### src/rtl/rv_ctrl_pkg.sv
// Shared encodings for the multi-cycle RV32I control path.
package rv_ctrl_pkg;

  localparam logic [6:0] OP_LOAD   = 7'b0000011;
  localparam logic [6:0] OP_STORE  = 7'b0100011;
  localparam logic [6:0] OP_RTYPE  = 7'b0110011;
  localparam logic [6:0] OP_ITYPE  = 7'b0010011;
  localparam logic [6:0] OP_BRANCH = 7'b1100011;
  localparam logic [6:0] OP_JAL    = 7'b1101111;
  localparam logic [6:0] OP_JALR   = 7'b1100111;
  localparam logic [6:0] OP_LUI    = 7'b0110111;

  typedef enum logic [3:0] {
    S_FETCH, S_DECODE, S_MEMADR, S_MEMREAD, S_MEMWB, S_MEMWRITE, S_EXECR,
    S_EXECI, S_LUI, S_ALUWB, S_BRANCH, S_JAL, S_JALR, S_JALRPC
  } state_t;

  typedef enum logic [2:0] {
    ALU_ADD  = 3'b000,
    ALU_SUB  = 3'b001,
    ALU_AND  = 3'b010,
    ALU_OR   = 3'b011,
    ALU_XOR  = 3'b100,
    ALU_SLT  = 3'b101,
    ALU_SLTU = 3'b110
  } alu_ctrl_t;

  typedef enum logic [2:0] {
    IMM_I = 3'b000,
    IMM_S = 3'b001,
    IMM_B = 3'b010,
    IMM_J = 3'b011,
    IMM_U = 3'b100
  } imm_src_t;

  typedef enum logic [1:0] {
    RES_ALUOUT    = 2'b00,
    RES_DATA      = 2'b01,
    RES_ALURESULT = 2'b10
  } result_src_t;

  typedef enum logic [1:0] {
    SRCA_PC    = 2'b00,
    SRCA_OLDPC = 2'b01,
    SRCA_RS1   = 2'b10,
    SRCA_ZERO  = 2'b11
  } src_a_t;

  typedef enum logic [1:0] {
    SRCB_RS2  = 2'b00,
    SRCB_IMM  = 2'b01,
    SRCB_FOUR = 2'b10
  } src_b_t;

  // Which flavour of ALU operation the current state needs.
  typedef enum logic [1:0] {
    CLS_ADD, CLS_R, CLS_I, CLS_BR
  } alu_class_t;

endpackage

### src/rtl/mc_alu_op_decoder.sv
// Maps funct3/funct7[5] and the state class onto the ALU operation.
module mc_alu_op_decoder
  import rv_ctrl_pkg::*;
(
  input  alu_class_t  alu_class,
  input  logic [2:0]  funct3,
  input  logic        funct7_5,
  output logic [2:0]  alu_control,
  output logic        unsigned_sig
);

  // R/I use funct3 directly; branches compare with sub or slt/sltu.
  always_comb begin
    alu_control  = ALU_ADD;
    unsigned_sig = 1'b0;
    case (alu_class)
      CLS_R, CLS_I: begin
        unsigned_sig = (funct3 == 3'b011);
        case (funct3)
          3'b000:  alu_control = (alu_class == CLS_R && funct7_5) ? ALU_SUB : ALU_ADD;
          3'b010:  alu_control = ALU_SLT;
          3'b011:  alu_control = ALU_SLTU;
          3'b100:  alu_control = ALU_XOR;
          3'b110:  alu_control = ALU_OR;
          3'b111:  alu_control = ALU_AND;
          default: alu_control = ALU_ADD;
        endcase
      end
      CLS_BR: begin
        unsigned_sig = funct3[1];
        if (funct3[2:1] == 2'b00) alu_control = ALU_SUB;
        else if (funct3[1])       alu_control = ALU_SLTU;
        else                      alu_control = ALU_SLT;
      end
      default: ;
    endcase
  end

endmodule

### src/rtl/multi_cycle_controller.sv
// Sequencing FSM for the multi-cycle RV32I core with shared-memory handshake.
module multi_cycle_controller
  import rv_ctrl_pkg::*;
#(
  parameter bit MEM_WAIT_EN = 1'b1
) (
  input  logic       clk,
  input  logic       rst,
  input  logic [6:0] op,
  input  logic [2:0] funct3,
  input  logic [6:0] funct7,
  input  logic       zero,
  input  logic       lt,
  input  logic       mem_ready,
  output logic       pc_write,
  output logic       adr_src,
  output logic       mem_write,
  output logic       ir_write,
  output logic [1:0] result_src,
  output logic [1:0] alu_src_a,
  output logic [1:0] alu_src_b,
  output logic [2:0] alu_control,
  output logic [2:0] imm_src,
  output logic       reg_write,
  output logic       unsigned_sig,
  output logic       illegal
);

  state_t     state_q, state_d, dec_state;
  alu_class_t alu_class;
  logic       ready, branch_taken;
  logic       pc_w, ir_w, mem_w, reg_w, ill;
  logic       unused_funct7;

  assign unused_funct7 = ^{funct7[6], funct7[4:0]};
  assign ready         = mem_ready | ~MEM_WAIT_EN;
  // During reset the selects show FETCH regardless of the stale state.
  assign dec_state     = rst ? S_FETCH : state_q;

  // ALU class selected by state so the decoder only sees meaningful fields.
  always_comb begin
    case (dec_state)
      S_EXECR:  alu_class = CLS_R;
      S_EXECI:  alu_class = CLS_I;
      S_BRANCH: alu_class = CLS_BR;
      default:  alu_class = CLS_ADD;
    endcase
  end

  mc_alu_op_decoder u_alu_dec (
    .alu_class    (alu_class),
    .funct3       (funct3),
    .funct7_5     (funct7[5]),
    .alu_control  (alu_control),
    .unsigned_sig (unsigned_sig)
  );

  // Branch condition from funct3 and the ALU flags; 010/011 never branch.
  always_comb begin
    case (funct3)
      3'b000:         branch_taken = zero;
      3'b001:         branch_taken = ~zero;
      3'b100, 3'b110: branch_taken = lt;
      3'b101, 3'b111: branch_taken = ~lt;
      default:        branch_taken = 1'b0;
    endcase
  end

  // Per-state output decode and next-state selection.
  always_comb begin
    state_d    = dec_state;
    adr_src    = 1'b0;
    result_src = RES_ALUOUT;
    alu_src_a  = SRCA_PC;
    alu_src_b  = SRCB_RS2;
    imm_src    = IMM_I;
    pc_w       = 1'b0;
    ir_w       = 1'b0;
    mem_w      = 1'b0;
    reg_w      = 1'b0;
    ill        = 1'b0;
    case (dec_state)
      S_FETCH: begin
        alu_src_b  = SRCB_FOUR;
        result_src = RES_ALURESULT;
        if (ready) begin
          ir_w    = 1'b1;
          pc_w    = 1'b1;
          state_d = S_DECODE;
        end
      end
      S_DECODE: begin
        alu_src_a = SRCA_OLDPC;
        alu_src_b = SRCB_IMM;
        imm_src   = IMM_B;
        case (op)
          OP_LOAD, OP_STORE: state_d = S_MEMADR;
          OP_RTYPE:          state_d = S_EXECR;
          OP_ITYPE:          state_d = S_EXECI;
          OP_BRANCH:         state_d = S_BRANCH;
          OP_JAL:            state_d = S_JAL;
          OP_JALR:           state_d = S_JALR;
          OP_LUI:            state_d = S_LUI;
          default: begin
            state_d = S_FETCH;
            ill     = 1'b1;
          end
        endcase
      end
      S_MEMADR: begin
        alu_src_a = SRCA_RS1;
        alu_src_b = SRCB_IMM;
        imm_src   = (op == OP_STORE) ? IMM_S : IMM_I;
        state_d   = (op == OP_STORE) ? S_MEMWRITE : S_MEMREAD;
      end
      S_MEMREAD: begin
        adr_src = 1'b1;
        if (ready) state_d = S_MEMWB;
      end
      S_MEMWB: begin
        result_src = RES_DATA;
        reg_w      = 1'b1;
        state_d    = S_FETCH;
      end
      S_MEMWRITE: begin
        adr_src = 1'b1;
        mem_w   = 1'b1;
        if (ready) state_d = S_FETCH;
      end
      S_EXECR: begin
        alu_src_a = SRCA_RS1;
        alu_src_b = SRCB_RS2;
        state_d   = S_ALUWB;
      end
      S_EXECI: begin
        alu_src_a = SRCA_RS1;
        alu_src_b = SRCB_IMM;
        imm_src   = IMM_I;
        state_d   = S_ALUWB;
      end
      S_LUI: begin
        alu_src_a = SRCA_ZERO;
        alu_src_b = SRCB_IMM;
        imm_src   = IMM_U;
        state_d   = S_ALUWB;
      end
      S_ALUWB: begin
        reg_w   = 1'b1;
        state_d = S_FETCH;
      end
      S_BRANCH: begin
        alu_src_a = SRCA_RS1;
        alu_src_b = SRCB_RS2;
        pc_w      = branch_taken;
        state_d   = S_FETCH;
      end
      S_JAL: begin
        alu_src_a = SRCA_OLDPC;
        alu_src_b = SRCB_FOUR;
        pc_w      = 1'b1;
        state_d   = S_ALUWB;
      end
      S_JALR: begin
        alu_src_a = SRCA_RS1;
        alu_src_b = SRCB_IMM;
        imm_src   = IMM_I;
        state_d   = S_JALRPC;
      end
      S_JALRPC: begin
        alu_src_a = SRCA_OLDPC;
        alu_src_b = SRCB_FOUR;
        pc_w      = 1'b1;
        state_d   = S_ALUWB;
      end
      default: state_d = S_FETCH;
    endcase
  end

  // Write strobes are suppressed for the whole reset cycle.
  assign pc_write  = pc_w  & ~rst;
  assign ir_write  = ir_w  & ~rst;
  assign mem_write = mem_w & ~rst;
  assign reg_write = reg_w & ~rst;
  assign illegal   = ill   & ~rst;

  // State register.
  always_ff @(posedge clk) begin
    if (rst) state_q <= S_FETCH;
    else     state_q <= state_d;
  end

endmodule

### config.mk
export PLATFORM = asap7
export DESIGN_NAME = multi_cycle_controller
export DESIGN_NICKNAME = d
export VERILOG_FILES = /design/src/rtl/rv_ctrl_pkg.sv /design/src/rtl/mc_alu_op_decoder.sv /design/src/rtl/multi_cycle_controller.sv
export SDC_FILE = /design/constraint.sdc
export NUM_CORES = 1
export LEC_CHECK = 0
export ABC_AREA = 1
export BUFFER_PORTS_ARGS = -buffer_cell BUFx2_ASAP7_75t_R
export CORE_MARGIN = 1.5
export CORE_UTILIZATION = 50
export CORNER = BC
export CTS_CLUSTER_DIAMETER = 50
export DETAILED_ROUTE_END_ITERATION = 8
export PLACE_DENSITY = 0.82
export SLEW_MARGIN = 20
export SYNTH_ARGS = -nofsm -noshare
export SYNTH_HDL_FRONTEND = slang
export SYNTH_SLANG_ARGS = --single-unit
### constraint.sdc
# times in ps, capacitances in fF
create_clock -name clk -period 230 [get_ports clk]
set_clock_uncertainty 15 [all_clocks]
set_input_delay 46 -clock clk [delete_from_list [all_inputs] [get_ports clk]]
set_output_delay 46 -clock clk [all_outputs]
set_load 5 [all_outputs]
# Word-level counts from Yosys, hierarchy flattened
# Cells that the tools add are included.
totals:
  output_inout_bits: 19
  word_cells: 85
  regBits: 4
  input_bits: 22
classes:
  bitwise_logic: 8
  muxes: 28
  reduce_logical: 17
  n_eq_ne: 31
ops:
  columns: ["cell", "count"]
  rows:
  - ["$pmux W4 S7", 2]
  - ["$eq A4 B4 Y1 const B", 6]
  - ["$eq A7 B6 Y1 const B", 3]
  - ["$eq A7 B7 Y1 const B", 3]
  - ["$pmux W3 S6", 1]
  - ["$eq A4 B3 Y1 const B", 4]
  - ["$mux W4", 4]
  - ["$reduce_or A5 Y1", 3]
  - ["$reduce_or A2 Y1", 7]
  - ["$eq A3 B3 Y1 const B", 4]
  - ["$pmux W2 S3", 2]
  - ["$mux W1", 9]
  - ["$pmux W3 S3", 1]
  - ["$eq A4 B2 Y1 const B", 2]
  - ["$pmux W2 S2", 2]
  - ["$reduce_or A8 Y1", 1]
  - ["$eq A7 B2 Y1 const B", 1]
  - ["$eq A7 B5 Y1 const B", 1]
  - ["$eq A3 B2 Y1 const B", 2]
  - ["$mux W3", 2]
  - ["$pmux W3 S2", 1]
  - ["$reduce_or A3 Y1", 2]
  - ["$and A1 B1 Y1", 5]
  - ["$eq A2 B2 Y1 const B", 2]
  - ["other kinds (12)", 14]

# Logic depth before layout (Yosys ltp)
# Gate-level depths: netlist of the first run.
depth:
  ltp_word: 8
  ltp_mapped: 8
  mapped_depth_nobuf: 7

# Cells and area by module
# Synthesis of the first run repeated with hierarchy kept, for this count alone.
unflattened:
  cells_unflattened: 142
  hier_area_um2: 14.216
by_module_without_submodules:
  columns: ["mod", "n_inst", "area_per_inst_um2", "cells_per_inst"]
  rows:
  - ["multi_cycle_controller", 1, 11.854, 117]
  - ["mc_alu_op_decoder", 1, 2.362, 25]

# Worst setup path before layout of the first run
# No wires, ideal clock.
synth_path:
  path_kind: "input to output"
  start: "input port rst"
  end: "output port alu_src_b[0]"
  cell_stages: 8
  path_slack_ps: 6.5
  t_required_ps: 169.0
  path_buffers: 1
  arrival_time_ps: 162.5
  path_cell_list: "BUFx6f > NOR2x2 > NAND2x2 > INVx2 > NAND2x2 > INVx2 > NOR2x1 > NAND2x1"
synth_between:
  elab_chain_len: 4
synth_rtl:
  columns: ["item", "line_no", "text"]
  rows:
  - ["start: declaration", "multi_cycle_controller.sv:8", "input logic rst,"]
  - ["$mux W4 *", "multi_cycle_controller.sv:38", "assign dec_state = rst ? S_FETCH : state_q;"]
  - ["$eq A4 B1 Y1 (tied with other cells)", "multi_cycle_controller.sv:82", "case (dec_state)"]
  - ["$reduce_or A5 Y1 (no line) or $reduce_or A3 Y1 (tied branches)", null, null]
  - ["$pmux W2 S2 *", "multi_cycle_controller.sv:82", null]
  - ["end: declaration", "multi_cycle_controller.sv:21", "output logic [1:0] alu_src_b,"]
# Mark *: on every way between the ends. The rest lies on a longest branch, timed or not.

# Final worst setup path of the first run
layout_path:
  start: "register state_q[1]"
  end: "output port alu_src_a[1]"
layout_between:
  elab_chain_len: 4
layout_rtl:
  columns: ["item", "line_no", "text"]
  rows:
  - ["start: declaration", "multi_cycle_controller.sv:29", "state_t state_q, state_d, dec_state;"]
  - ["start signal: assignment", "multi_cycle_controller.sv:189", "else state_q <= state_d;"]
  - ["$mux W4 *", "multi_cycle_controller.sv:38", null]
  - ["$eq A4 B4 Y1 (tied with other cells)", "multi_cycle_controller.sv:82", null]
  - ["$reduce_or A5 Y1 (no line) or $reduce_or A3 Y1 (tied branches)", null, null]
  - ["$pmux W2 S3 *", "multi_cycle_controller.sv:82", null]
  - ["end: declaration", "multi_cycle_controller.sv:20", "output logic [1:0] alu_src_a,"]
# Marked as above.

==> results of run 1 <==
power breakdown:
| group | switching, mW | internal, mW |
|---|---|---|
| logic | 0.0307 | 0.0238 |
| registers | 0.00136 | 0.0277 |
| clock network | 0.0101 | 0.0171 |
tightest hold or removal path, cell delays in order:
cell and delay (ps):
BUFx2 14, AO21x1 16, OAI21x1 7, NAND3x1 7
worst max path at each step:
stage,endpoint,slack [ps],start
3_3_place_gp,pc_write,-7,rst
3_5_place_dp,pc_write,-9,rst
6_report,alu_src_a[1],-9,state_q[1]
5_1_grt,alu_control[0],-14,state_q[2]
2_1_floorplan,alu_src_b[0],7,rst
4_1_cts,pc_write,-8,state_q[2]
layout make-up:
class	instances	area, sq um
Clock buffer	3	0.219
Timing Repair Buffer	63	5.67
Sequential cell	4	1.21
Inverter	24	1.17
Fill cell	127	4.43
Tap cell	36	1.05
Multi-Input combinational cell	97	10.7
cells in the final DEF (no fill, tap or decap):
master / Yosys / routed
AND2x2: 5 / 5
NAND2x1: 13 / 10
AO32x1: 3 / 3
INVx3: 1 / 2
NAND3x1: 4 / 4
AND3x1: 7 / 7
BUFx3: 0 / 36
NOR2x2: 9 / 13
OR2x2: 1 / 1
BUFx6f: 1 / 7
BUFx4f: 0 / 1
OA21x2: 7 / 7
NOR2x1: 18 / 14
AND4x1: 3 / 3
NOR3x1: 1 / 1
OAI21x1: 6 / 6
AOI21x1: 7 / 7
INVx1: 19 / 18
OR5x1: 1 / 1
AO21x1: 8 / 8
DFFHQNx1: 4 / 1
INVx2: 4 / 4
BUFx2: 2 / 22
DFFHQNx2: 0 / 3
NAND2x2: 4 / 7
what timing repair did:
| item | in CTS | in global routing |
|---|---|---|
| pin swaps | 13 | 7 |
| gates cloned | 0 | 0 |
| setup buffers | 2 | 2 |
| setup endpoints to repair | 14 | 15 |
| resized for setup | 22 | 15 |
| hold buffers | 0 | 0 |
metal layers:
| metal | vias up | global-route usage (%) |
|---|---|---|
| M1 | 541 | - |
| M2 | 696 | 12.1 |
| M3 | 85 | 16.6 |
| M4 | 19 | 1.49 |
| M5 | 0 | 2.65 |
| M6 | 0 | 0 |
| M7 | - | 0 |
kinds of logic (layout without fill, tap and decap cells):
logic type	Yosys count	count (layout)	synth area share, %
simple gates	66	66	54.3
compound gates	31	31	25.5
flops	4	4	9.08
buf+inv	27	90	11.1
==> results.cfg, run 1 <==
[status]
outcome = complete, but fails checks
violations = negative setup slack

[final_layout]
antennaDiodeCount = 0
stdcell_count = 227
fin_nets = 215
reg_top3 = state_q x4
largest_reg_flops = 4
top_register = state_q
syn_to_final_growth_pct = 55.5
fin_util_pct = 81.8
design_area_sq_um = 20.0
drive_gt1_share_pct = 56.5

[detailed_routing]
routed-wl-m3_um = 197
drc = 0
wl_per_cell_um = 1.61
routed_wl_um = 365
highest_layer = M5
via_per_inst = 5.91
ant_nets = 0
drtPass1Iterations = 2
wirelength_m2_um = 112
vias = 1341
drt_iter0_markers = 26
wl_m4_um = 35

[timing]
period_minus_slack_ps = 239
timing.fmax_ghz = 4.18
holdWs_ps = 41.7
slew_viol_final = 0
hold_violations = 0
relSlewSlack_pct = 89.2
layout_setup_ws_ps = -9.15
worst_pin_slew_ps = 34.4
rsz0062_at_grt = true
finalSetupViolCount = 9
tns_ps = -54.4
finalCritPeriodShare_pct = 104

[critical_path]
crit_cells = 6
cp-end-kind = primary output
r2r_slack_ps = 30
critPathBufInv = 3
critical_path_class = reg2out
crit_fanout = 4
required_ps = 169
crit_top_cell = BUFx3
r2r_start = state_q[1]
cpPeakStageDelay_ps = 42
r2r_cells = 10
critPathArrivalTime_ps = 178
crit_chain = BUFx3 -> AOI21x1 -> BUFx3 -> NOR2x2 -> OR5x1 -> BUFx3
critPathSlowestCell = DFFHQNx1
critPathTopFamily = buffers and inverters
worstSetupStartpointType = register
worstReg2RegEnd = state_q[0]

[yosys]
ys.flop_type = DFFHQNx1
synth_area_sq_um = 12.8
yosys_register_bits = 4
netlist_top_cells_area = NOR2x1 (12%), NOR2x2 (10%), DFFHQNx1 (9.1%)
synth.most_common_cell = INVx1
async_reset_ff_share_pct = 0
synth_cells = 128
yosys_warnings = 1
yosys.area.top_type = NOR2x1
netlist.area_leader.share_pct = 12.3
synth-seq-area-share_pct = 9.08
syn_area_per_cell_sq_um = 0.100
ys_types = 22
synth_nets = 150
ys_top_cells_by_count = INVx1 (19), NOR2x1 (18), NAND2x1 (13), NOR2x2 (9), AO21x1 (8)

[clock_tree]
cts_tree = done
clk_pin_slew_ps = 7
cts_buffer_depth = 2
h-tree-depth = 1
root_buffer = BUFx2
clock-sinks = 4
cts_made_buffers = 3
insertion_delay_ps = 25

[die]
die_y_um = 8.07
dieArea_sq_um = 65.1
die_w_um = 8.07
core_area_sq_um = 24.4
std_cell_rows = 18
initial_core_util_pct = 52.6
io_pins = 41

[grt]
globalRouteTotalUtil_pct = 6.89
grt_pass1_vias = 1358
grt_pass1_wl_um = 595
grt_max_degree = 9
overflow = 0

[power]
power.density_nw_per_um2 = 5540
p_leak_nw = 16.0
power_uw = 111
ir_drop_v = 0.00256

[placed_design]
gp_congestion = 0.530
pre_cts_ws_ps = -9.07
place_area_sq_um = 18.3
placedCellCount = 220
numPortBuffers = 34
dp_hpwl_um = 302

[min_path]
holdPathEnd = state_q[2]
min_path_cells = 4
hp-start = mem_ready
hold_path.class = in2reg

[flow_run]
maxCapViolCount = 0
No activity file was read; power rests on OpenSTA's default activity.
==> inputs of run 2 (changes only) <==
--- a/config.mk
+++ b/config.mk
@@ -13,6 +13,7 @@
 export CTS_CLUSTER_DIAMETER = 50
 export DETAILED_ROUTE_END_ITERATION = 8
 export PLACE_DENSITY = 0.82
+export SETUP_SLACK_MARGIN = 50.0
 export SLEW_MARGIN = 20
 export SYNTH_ARGS = -nofsm -noshare
 export SYNTH_HDL_FRONTEND = slang
==> run 2 against run 1 <==
  * The run still ends with negative setup slack unresolved
  * Routed wire length increased by 41%
  * Non-clock buffer count increased by 12
  * Maximum frequency decreased by 2.2%
  * Clock power increased by 31%
  * Global-route usage increased by 0.54 points
  * Flip-flop and latch count unchanged
  * Sequential power about the same
  * Worst hold slack improved by 2.2 ps
  * Critical path type unchanged
  * Critical endpoint is now alu_control[0]
  * Largest cell class unchanged
  * Highest routed layer unchanged
==> results.cfg, run 2 (same netlist as run 1, synthesis figures left out) <==
[grt]
globalRouteTotalUtil_pct = 7.42
grt_max_degree = 9
overflow = 0
grt_pass1_wl_um = 636
grt_pass1_vias = 1404

[min_path]
hold_path.class = in2reg
hp-start = mem_ready
holdPathEnd = state_q[2]
min_path_cells = 4

[power]
pwr-share-seq_pct = 21.6
combinationalPowerShare_pct = 51.7
p_leak_nw = 20.4
ir_drop_v = 0.00277
clkPwrFrac_pct = 26.7
intPower_uw = 83.6
switchingPower_uw = 50.0
switching_share_pct = 37.4
power.density_nw_per_um2 = 5790

[final_layout]
mostFrequentLayoutCells = BUFx3 (30), BUFx6f (28), BUFx2 (21), INVx1 (16), NOR2x1 (14)
antennaDiodeCount = 0
drive_gt1_share_pct = 64.7
regArea_sq_um = 1.22
top_register = state_q
largest_reg_flops = 4
multiInputGateArea_sq_um = 11.3
reg_top3 = state_q x4
final_common_cell = BUFx3
syn_to_final_growth_pct = 79.5
fin_nets = 227
design_area_sq_um = 23.1
nFillCells = 59

[detailed_routing]
vias = 1475
drc = 0
drtPass1Iterations = 4
drt_iter0_markers = 22
ant_nets = 0
wl_per_cell_um = 2.14
routed_wl_um = 513
via_per_inst = 6.15

[timing]
layout_setup_ws_ps = -14.6
tns_ps = -136
timing.fmax_ghz = 4.09
period_minus_slack_ps = 245
hold_violations = 0
relSlewSlack_pct = 87.1
slew_viol_final = 0
finalSetupViolCount = 16
finalCritPeriodShare_pct = 106
rsz0062_at_grt = true
worst_pin_slew_ps = 41.3

[critical_path]
r2r_slack_ps = 16
critPathTopFamily = flip-flops
critPathSlowestCell = DFFHQNx2
cpPeakStageDelay_ps = 52
required_ps = 169
critPathArrivalTime_ps = 184
r2r_cells = 10
worstReg2RegEnd = state_q[0]
r2r_start = state_q[2]
crit_fanout = 4
critPathBufInv = 2
critPathLaunch = state_q[2]
worstSetupStartpointType = register
cp-end-kind = primary output
crit_top_cell = AO21x1
crit_chain = NOR2x2 -> NAND2x2 -> INVx2 -> AND3x1 -> AO21x1 -> AO21x1 -> BUFx3
critical_path_class = reg2out

[placed_design]
pre_cts_ws_ps = -11.9
place_area_sq_um = 18.9
dp_hpwl_um = 293
numPortBuffers = 34
gp_congestion = 0.515

[clock_tree]
clk_pin_slew_ps = 10
cts-hold-fix-buffers = 0
h-tree-depth = 1
root_buffer = BUFx2
cts_buffer_depth = 2
cts_tree = done
insertion_delay_ps = 27
clock-sinks = 4
cts_made_buffers = 3

[die]
dieArea_sq_um = 65.1
std_cell_rows = 18
core_area_sq_um = 24.4
initial_core_util_pct = 52.6
io_pins = 41
die_y_um = 8.07
die_w_um = 8.07

[status]
outcome = complete, but fails checks
violations = negative setup slack

[flow_run]
maxCapViolCount = 0
==> run 2: cell count changes in the layout (fill, tap and decap cells not counted), moves of 3 or more <==
| cell | before | now |
|---|---|---|
| BUFx6f | 7 | 28 |
| AO32x2 | 0 | 3 |
| AO32x1 | 3 | 0 |
| BUFx3 | 36 | 30 |
==> run 2: stage by stage <==
stage	hold slack [ps]	std cells	utilization, %	power [mW]
6_report	43.9	240	94.4	0.134
5_1_grt	43.8	240	94.4	0.137
4_1_cts	39.5	233	89.0	0.126
3_5_place_dp	67.9	219	77.4	0.0826
3_3_place_gp	66.3	219	77.4	0.0816
2_1_floorplan	48.3	128	-	0.0646
==> run 2: final cells by class <==
cell class | count | share of cell area [%]
Clock buffer | 4 | 1.27
Inverter | 24 | 5.31
Multi-Input combinational cell | 97 | 49.1
Sequential cell | 4 | 5.31
Tap cell | 36 | 4.55
Timing Repair Buffer | 75 | 34.5
==> run 2: worst max-delay path by stage <==
stage / depth (start not counted) / endpoint / slack [ps]
detailed placement: 7 / alu_src_b[0] / -12
global route: 7 / alu_control[0] / -18
floorplan: 4 / alu_src_a[1] / 11
finish: 7 / alu_control[0] / -15
global placement: 7 / alu_src_b[0] / -10
CTS: 6 / alu_src_b[0] / -8
==> run 2: tightest hold or removal path: stages <==
cell,delay (ps)
BUFx2,15
AO21x1,18
OAI21x1,8
NAND3x1,7
==> run 2: power by group through the flow <==
stage / logic, mW / clock network (mW) / registers [mW]
after floorplan: 0.0355 / 0 / 0.0292
after global placement: 0.0524 / 0 / 0.0292
after detailed placement: 0.0533 / 0 / 0.0293
after CTS: 0.0628 / 0.0349 / 0.0288
after global routing: 0.0708 / 0.0369 / 0.0288
final: 0.0691 / 0.0357 / 0.0288
==> run 2: routing by layer <==
layer	GRT usage [%]	up-vias	routed length, um
M1	-	564	-
M2	12.9	757	150
M3	18.6	121	279
M4	1.36	33	47
M5	2.33	0	36
M6	0	0	0
M7	0	-	0
==> run 2: repair_timing <==
action,in CTS,in global routing
pin swaps,13,13
cloned,0,0
gates resized for setup,50,22
setup buffers,10,7
setup endpoints to repair,23,23
==> inputs of run 3 (changes only) <==
--- a/config.mk
+++ b/config.mk
@@ -5,10 +5,9 @@
 export SDC_FILE = /design/constraint.sdc
 export NUM_CORES = 1
 export LEC_CHECK = 0
-export ABC_AREA = 1
 export BUFFER_PORTS_ARGS = -buffer_cell BUFx2_ASAP7_75t_R
 export CORE_MARGIN = 1.5
-export CORE_UTILIZATION = 50
+export CORE_UTILIZATION = 51
 export CORNER = BC
 export CTS_CLUSTER_DIAMETER = 50
 export DETAILED_ROUTE_END_ITERATION = 8
==> run 3 against run 2 <==
  * First-iteration DRC count is 73% higher
  * Clock power is 20% lower
  * Synthesized area is 9.0% higher
  * Count of clock-buffer cells in the layout is 1 lower
  * Cell area is 1.7% lower
  * Power is 1.5% lower
  * Utilization is 4.5 points lower
  * Register-to-register slack better by 11 ps
  * Largest cell class unchanged
  * The run still ends with negative setup slack unresolved
  * Flip-flop and latch count stayed put
  * Global-route usage is 0.51 points higher
  * Critical path depth stayed put
  * Highest routed layer unchanged
==> results.cfg, run 3 <==
[yosys]
ys.flop_type = DFFHQNx1
syn_area_per_cell_sq_um = 0.101
synth-seq-area-share_pct = 8.33
synth_cells = 139
yosys_register_bits = 4
ys_types = 27
async_reset_ff_share_pct = 0
netlist_top_cells_area = AND3x1 (11%), AO21x1 (9.4%), DFFHQNx1 (8.3%)
yosys.area.top_type = AND3x1
synth_nets = 161
yosys_warnings = 1
synth.most_common_cell = AND3x1
synth_area_sq_um = 14.0
netlist.area_leader.share_pct = 10.6
ys_top_cells_by_count = AND3x1 (17), AO21x1 (15), AND4x1 (11), INVx1 (11), OA21x2 (11)

[power]
power_uw = 132
switchingPower_uw = 47.9
switching_share_pct = 36.4
p_leak_nw = 20.1
power.density_nw_per_um2 = 5810
clkPwrFrac_pct = 21.6
ir_drop_v = 0.00251
pwr-share-seq_pct = 21.2
intPower_uw = 83.7
combinationalPowerShare_pct = 57.3

[flow_run]
maxCapViolCount = 0

[die]
std_cell_rows = 18
die_y_um = 8.24
core_area_sq_um = 25.2
io_pins = 41
die_w_um = 8.24
dieArea_sq_um = 67.9
initial_core_util_pct = 55.6

[final_layout]
nFillCells = 103
largest_reg_flops = 4
reg_top3 = state_q x4
fin_util_pct = 89.9
mostFrequentLayoutCells = BUFx6f (29), BUFx3 (23), BUFx2 (20), AO21x1 (14)
top_register = state_q
final_common_cell = BUFx6f
drive_gt1_share_pct = 60.8
fin_nets = 223
antennaDiodeCount = 0
syn_to_final_growth_pct = 61.9
design_area_sq_um = 22.7

[critical_path]
crit_fanout = 8
critPathSlowestCell = DFFHQNx1
critical_path_class = reg2out
critPathArrivalTime_ps = 185
critPathTopFamily = simple AND/OR/NAND/NOR gates
required_ps = 169
crit_chain = BUFx6f -> INVx3 -> AND3x1 -> AND2x2 -> AND3x1 -> OA21x2 -> BUFx6f
cpPeakStageDelay_ps = 41
cp-end-kind = primary output
worstSetupStartpointType = register
critPathBufInv = 3

[grt]
grt_pass1_vias = 1533
grt_max_degree = 11
grt_pass1_wl_um = 723
overflow = 0
globalRouteTotalUtil_pct = 7.93

[status]
outcome = complete, but fails checks
violations = negative setup slack

[timing]
tns_ps = -132
relSlewSlack_pct = 89.6
timing.fmax_ghz = 4.06
finalCritPeriodShare_pct = 107
period_minus_slack_ps = 246
worst_pin_slew_ps = 33.3
slew_viol_final = 0
hold_violations = 0
rsz0062_at_grt = true
finalSetupViolCount = 14
layout_setup_ws_ps = -16.4

[detailed_routing]
drt_iter0_markers = 38
routed_wl_um = 466
ant_nets = 0
via_per_inst = 6.93
routed-wl-m3_um = 248
vias = 1629
wl_per_cell_um = 1.98
wl_m4_um = 56
wirelength_m2_um = 142
drc = 0
drtPass1Iterations = 4

[placed_design]
dp_hpwl_um = 304
numPortBuffers = 34
gp_congestion = 0.509
place_area_sq_um = 19.3

[clock_tree]
cts_tree = done
cts-hold-fix-buffers = 0
cts_buffer_depth = 2
h-tree-depth = 1
root_buffer = BUFx2
clock-sinks = 4
clk_pin_slew_ps = 8
cts_made_buffers = 3
insertion_delay_ps = 25

[min_path]
hold_path.class = in2reg
==> run 3: power groups by stage <==
stage	Sequential, mW	Combinational [mW]	Clock (mW)
global placement	0.0281	0.0624	0
global route	0.0278	0.0775	0.0299
finish	0.0278	0.0754	0.0284
floorplan	0.0283	0.0466	0
CTS	0.0279	0.0736	0.0268
detailed placement	0.0281	0.0634	0
==> run 3: path summary, 6_finish.rpt <==
kind	startpoint	to	slack, ps	cells after the start
max	state_q[1]	unsigned_sig	-16	7
min	rst	state_q[3]	34	3
max reg2reg	state_q[1]	state_q[0]	27	8
min reg2reg	state_q[1]	state_q[3]	51	3
==> run 3: cells by family after synthesis <==
group                     synth area share, %
AOI/OAI and AO/OA                        32.8
buffers and inverters                    14.2
DFF                                      8.33
xor gates and xnor gates                 4.58
and+or+nand+nor                          40.1
==> run 3: area by class of cell <==
cell class | count | area, sq um | area share (%)
clock buffer | 3 | 0.219 | 0.965
tap | 36 | 1.05 | 4.63
timing repair buffer | 70 | 7.60 | 33.5
sequential | 4 | 1.18 | 5.21
multi-input combinational | 108 | 11.9 | 52.4
inverter | 14 | 0.744 | 3.28
==> run 3: worst min-delay path: stages <==
cell	delay (ps)
BUFx2	15
BUFx3	17
OAI21x1	7
==> run 3: per-layer routing <==
| metal | vias up | track usage (%) | part of all wire, % |
|---|---|---|---|
| M7 | - | 0 | 0 |
| M6 | 0 | 0 | 0 |
| M5 | 0 | 1.72 | 3.6 |
| M4 | 27 | 2.36 | 12 |
| M3 | 140 | 18.0 | 53 |
| M2 | 840 | 15.8 | 30 |
| M1 | 622 | - | - |
==> run 3: repair_timing <==
item	CTS	global route
setup endpoints to repair	22	23
pin swaps	17	8
gates resized for setup	72	0
gates cloned	2	0
hold endpoints to repair	0	0
setup buffers	9	2
==> run 3: metrics by stage <==
step                      hold WS (ps)  worst slack (ps)  instances
after floorplan                   38.3              16.2        139
after global placement            50.7              3.27        219
after detailed placement          50.4              2.23        219
after CTS                         35.0             -12.9        233
after global routing              34.6             -20.7        235
final                             34.5             -16.4        235
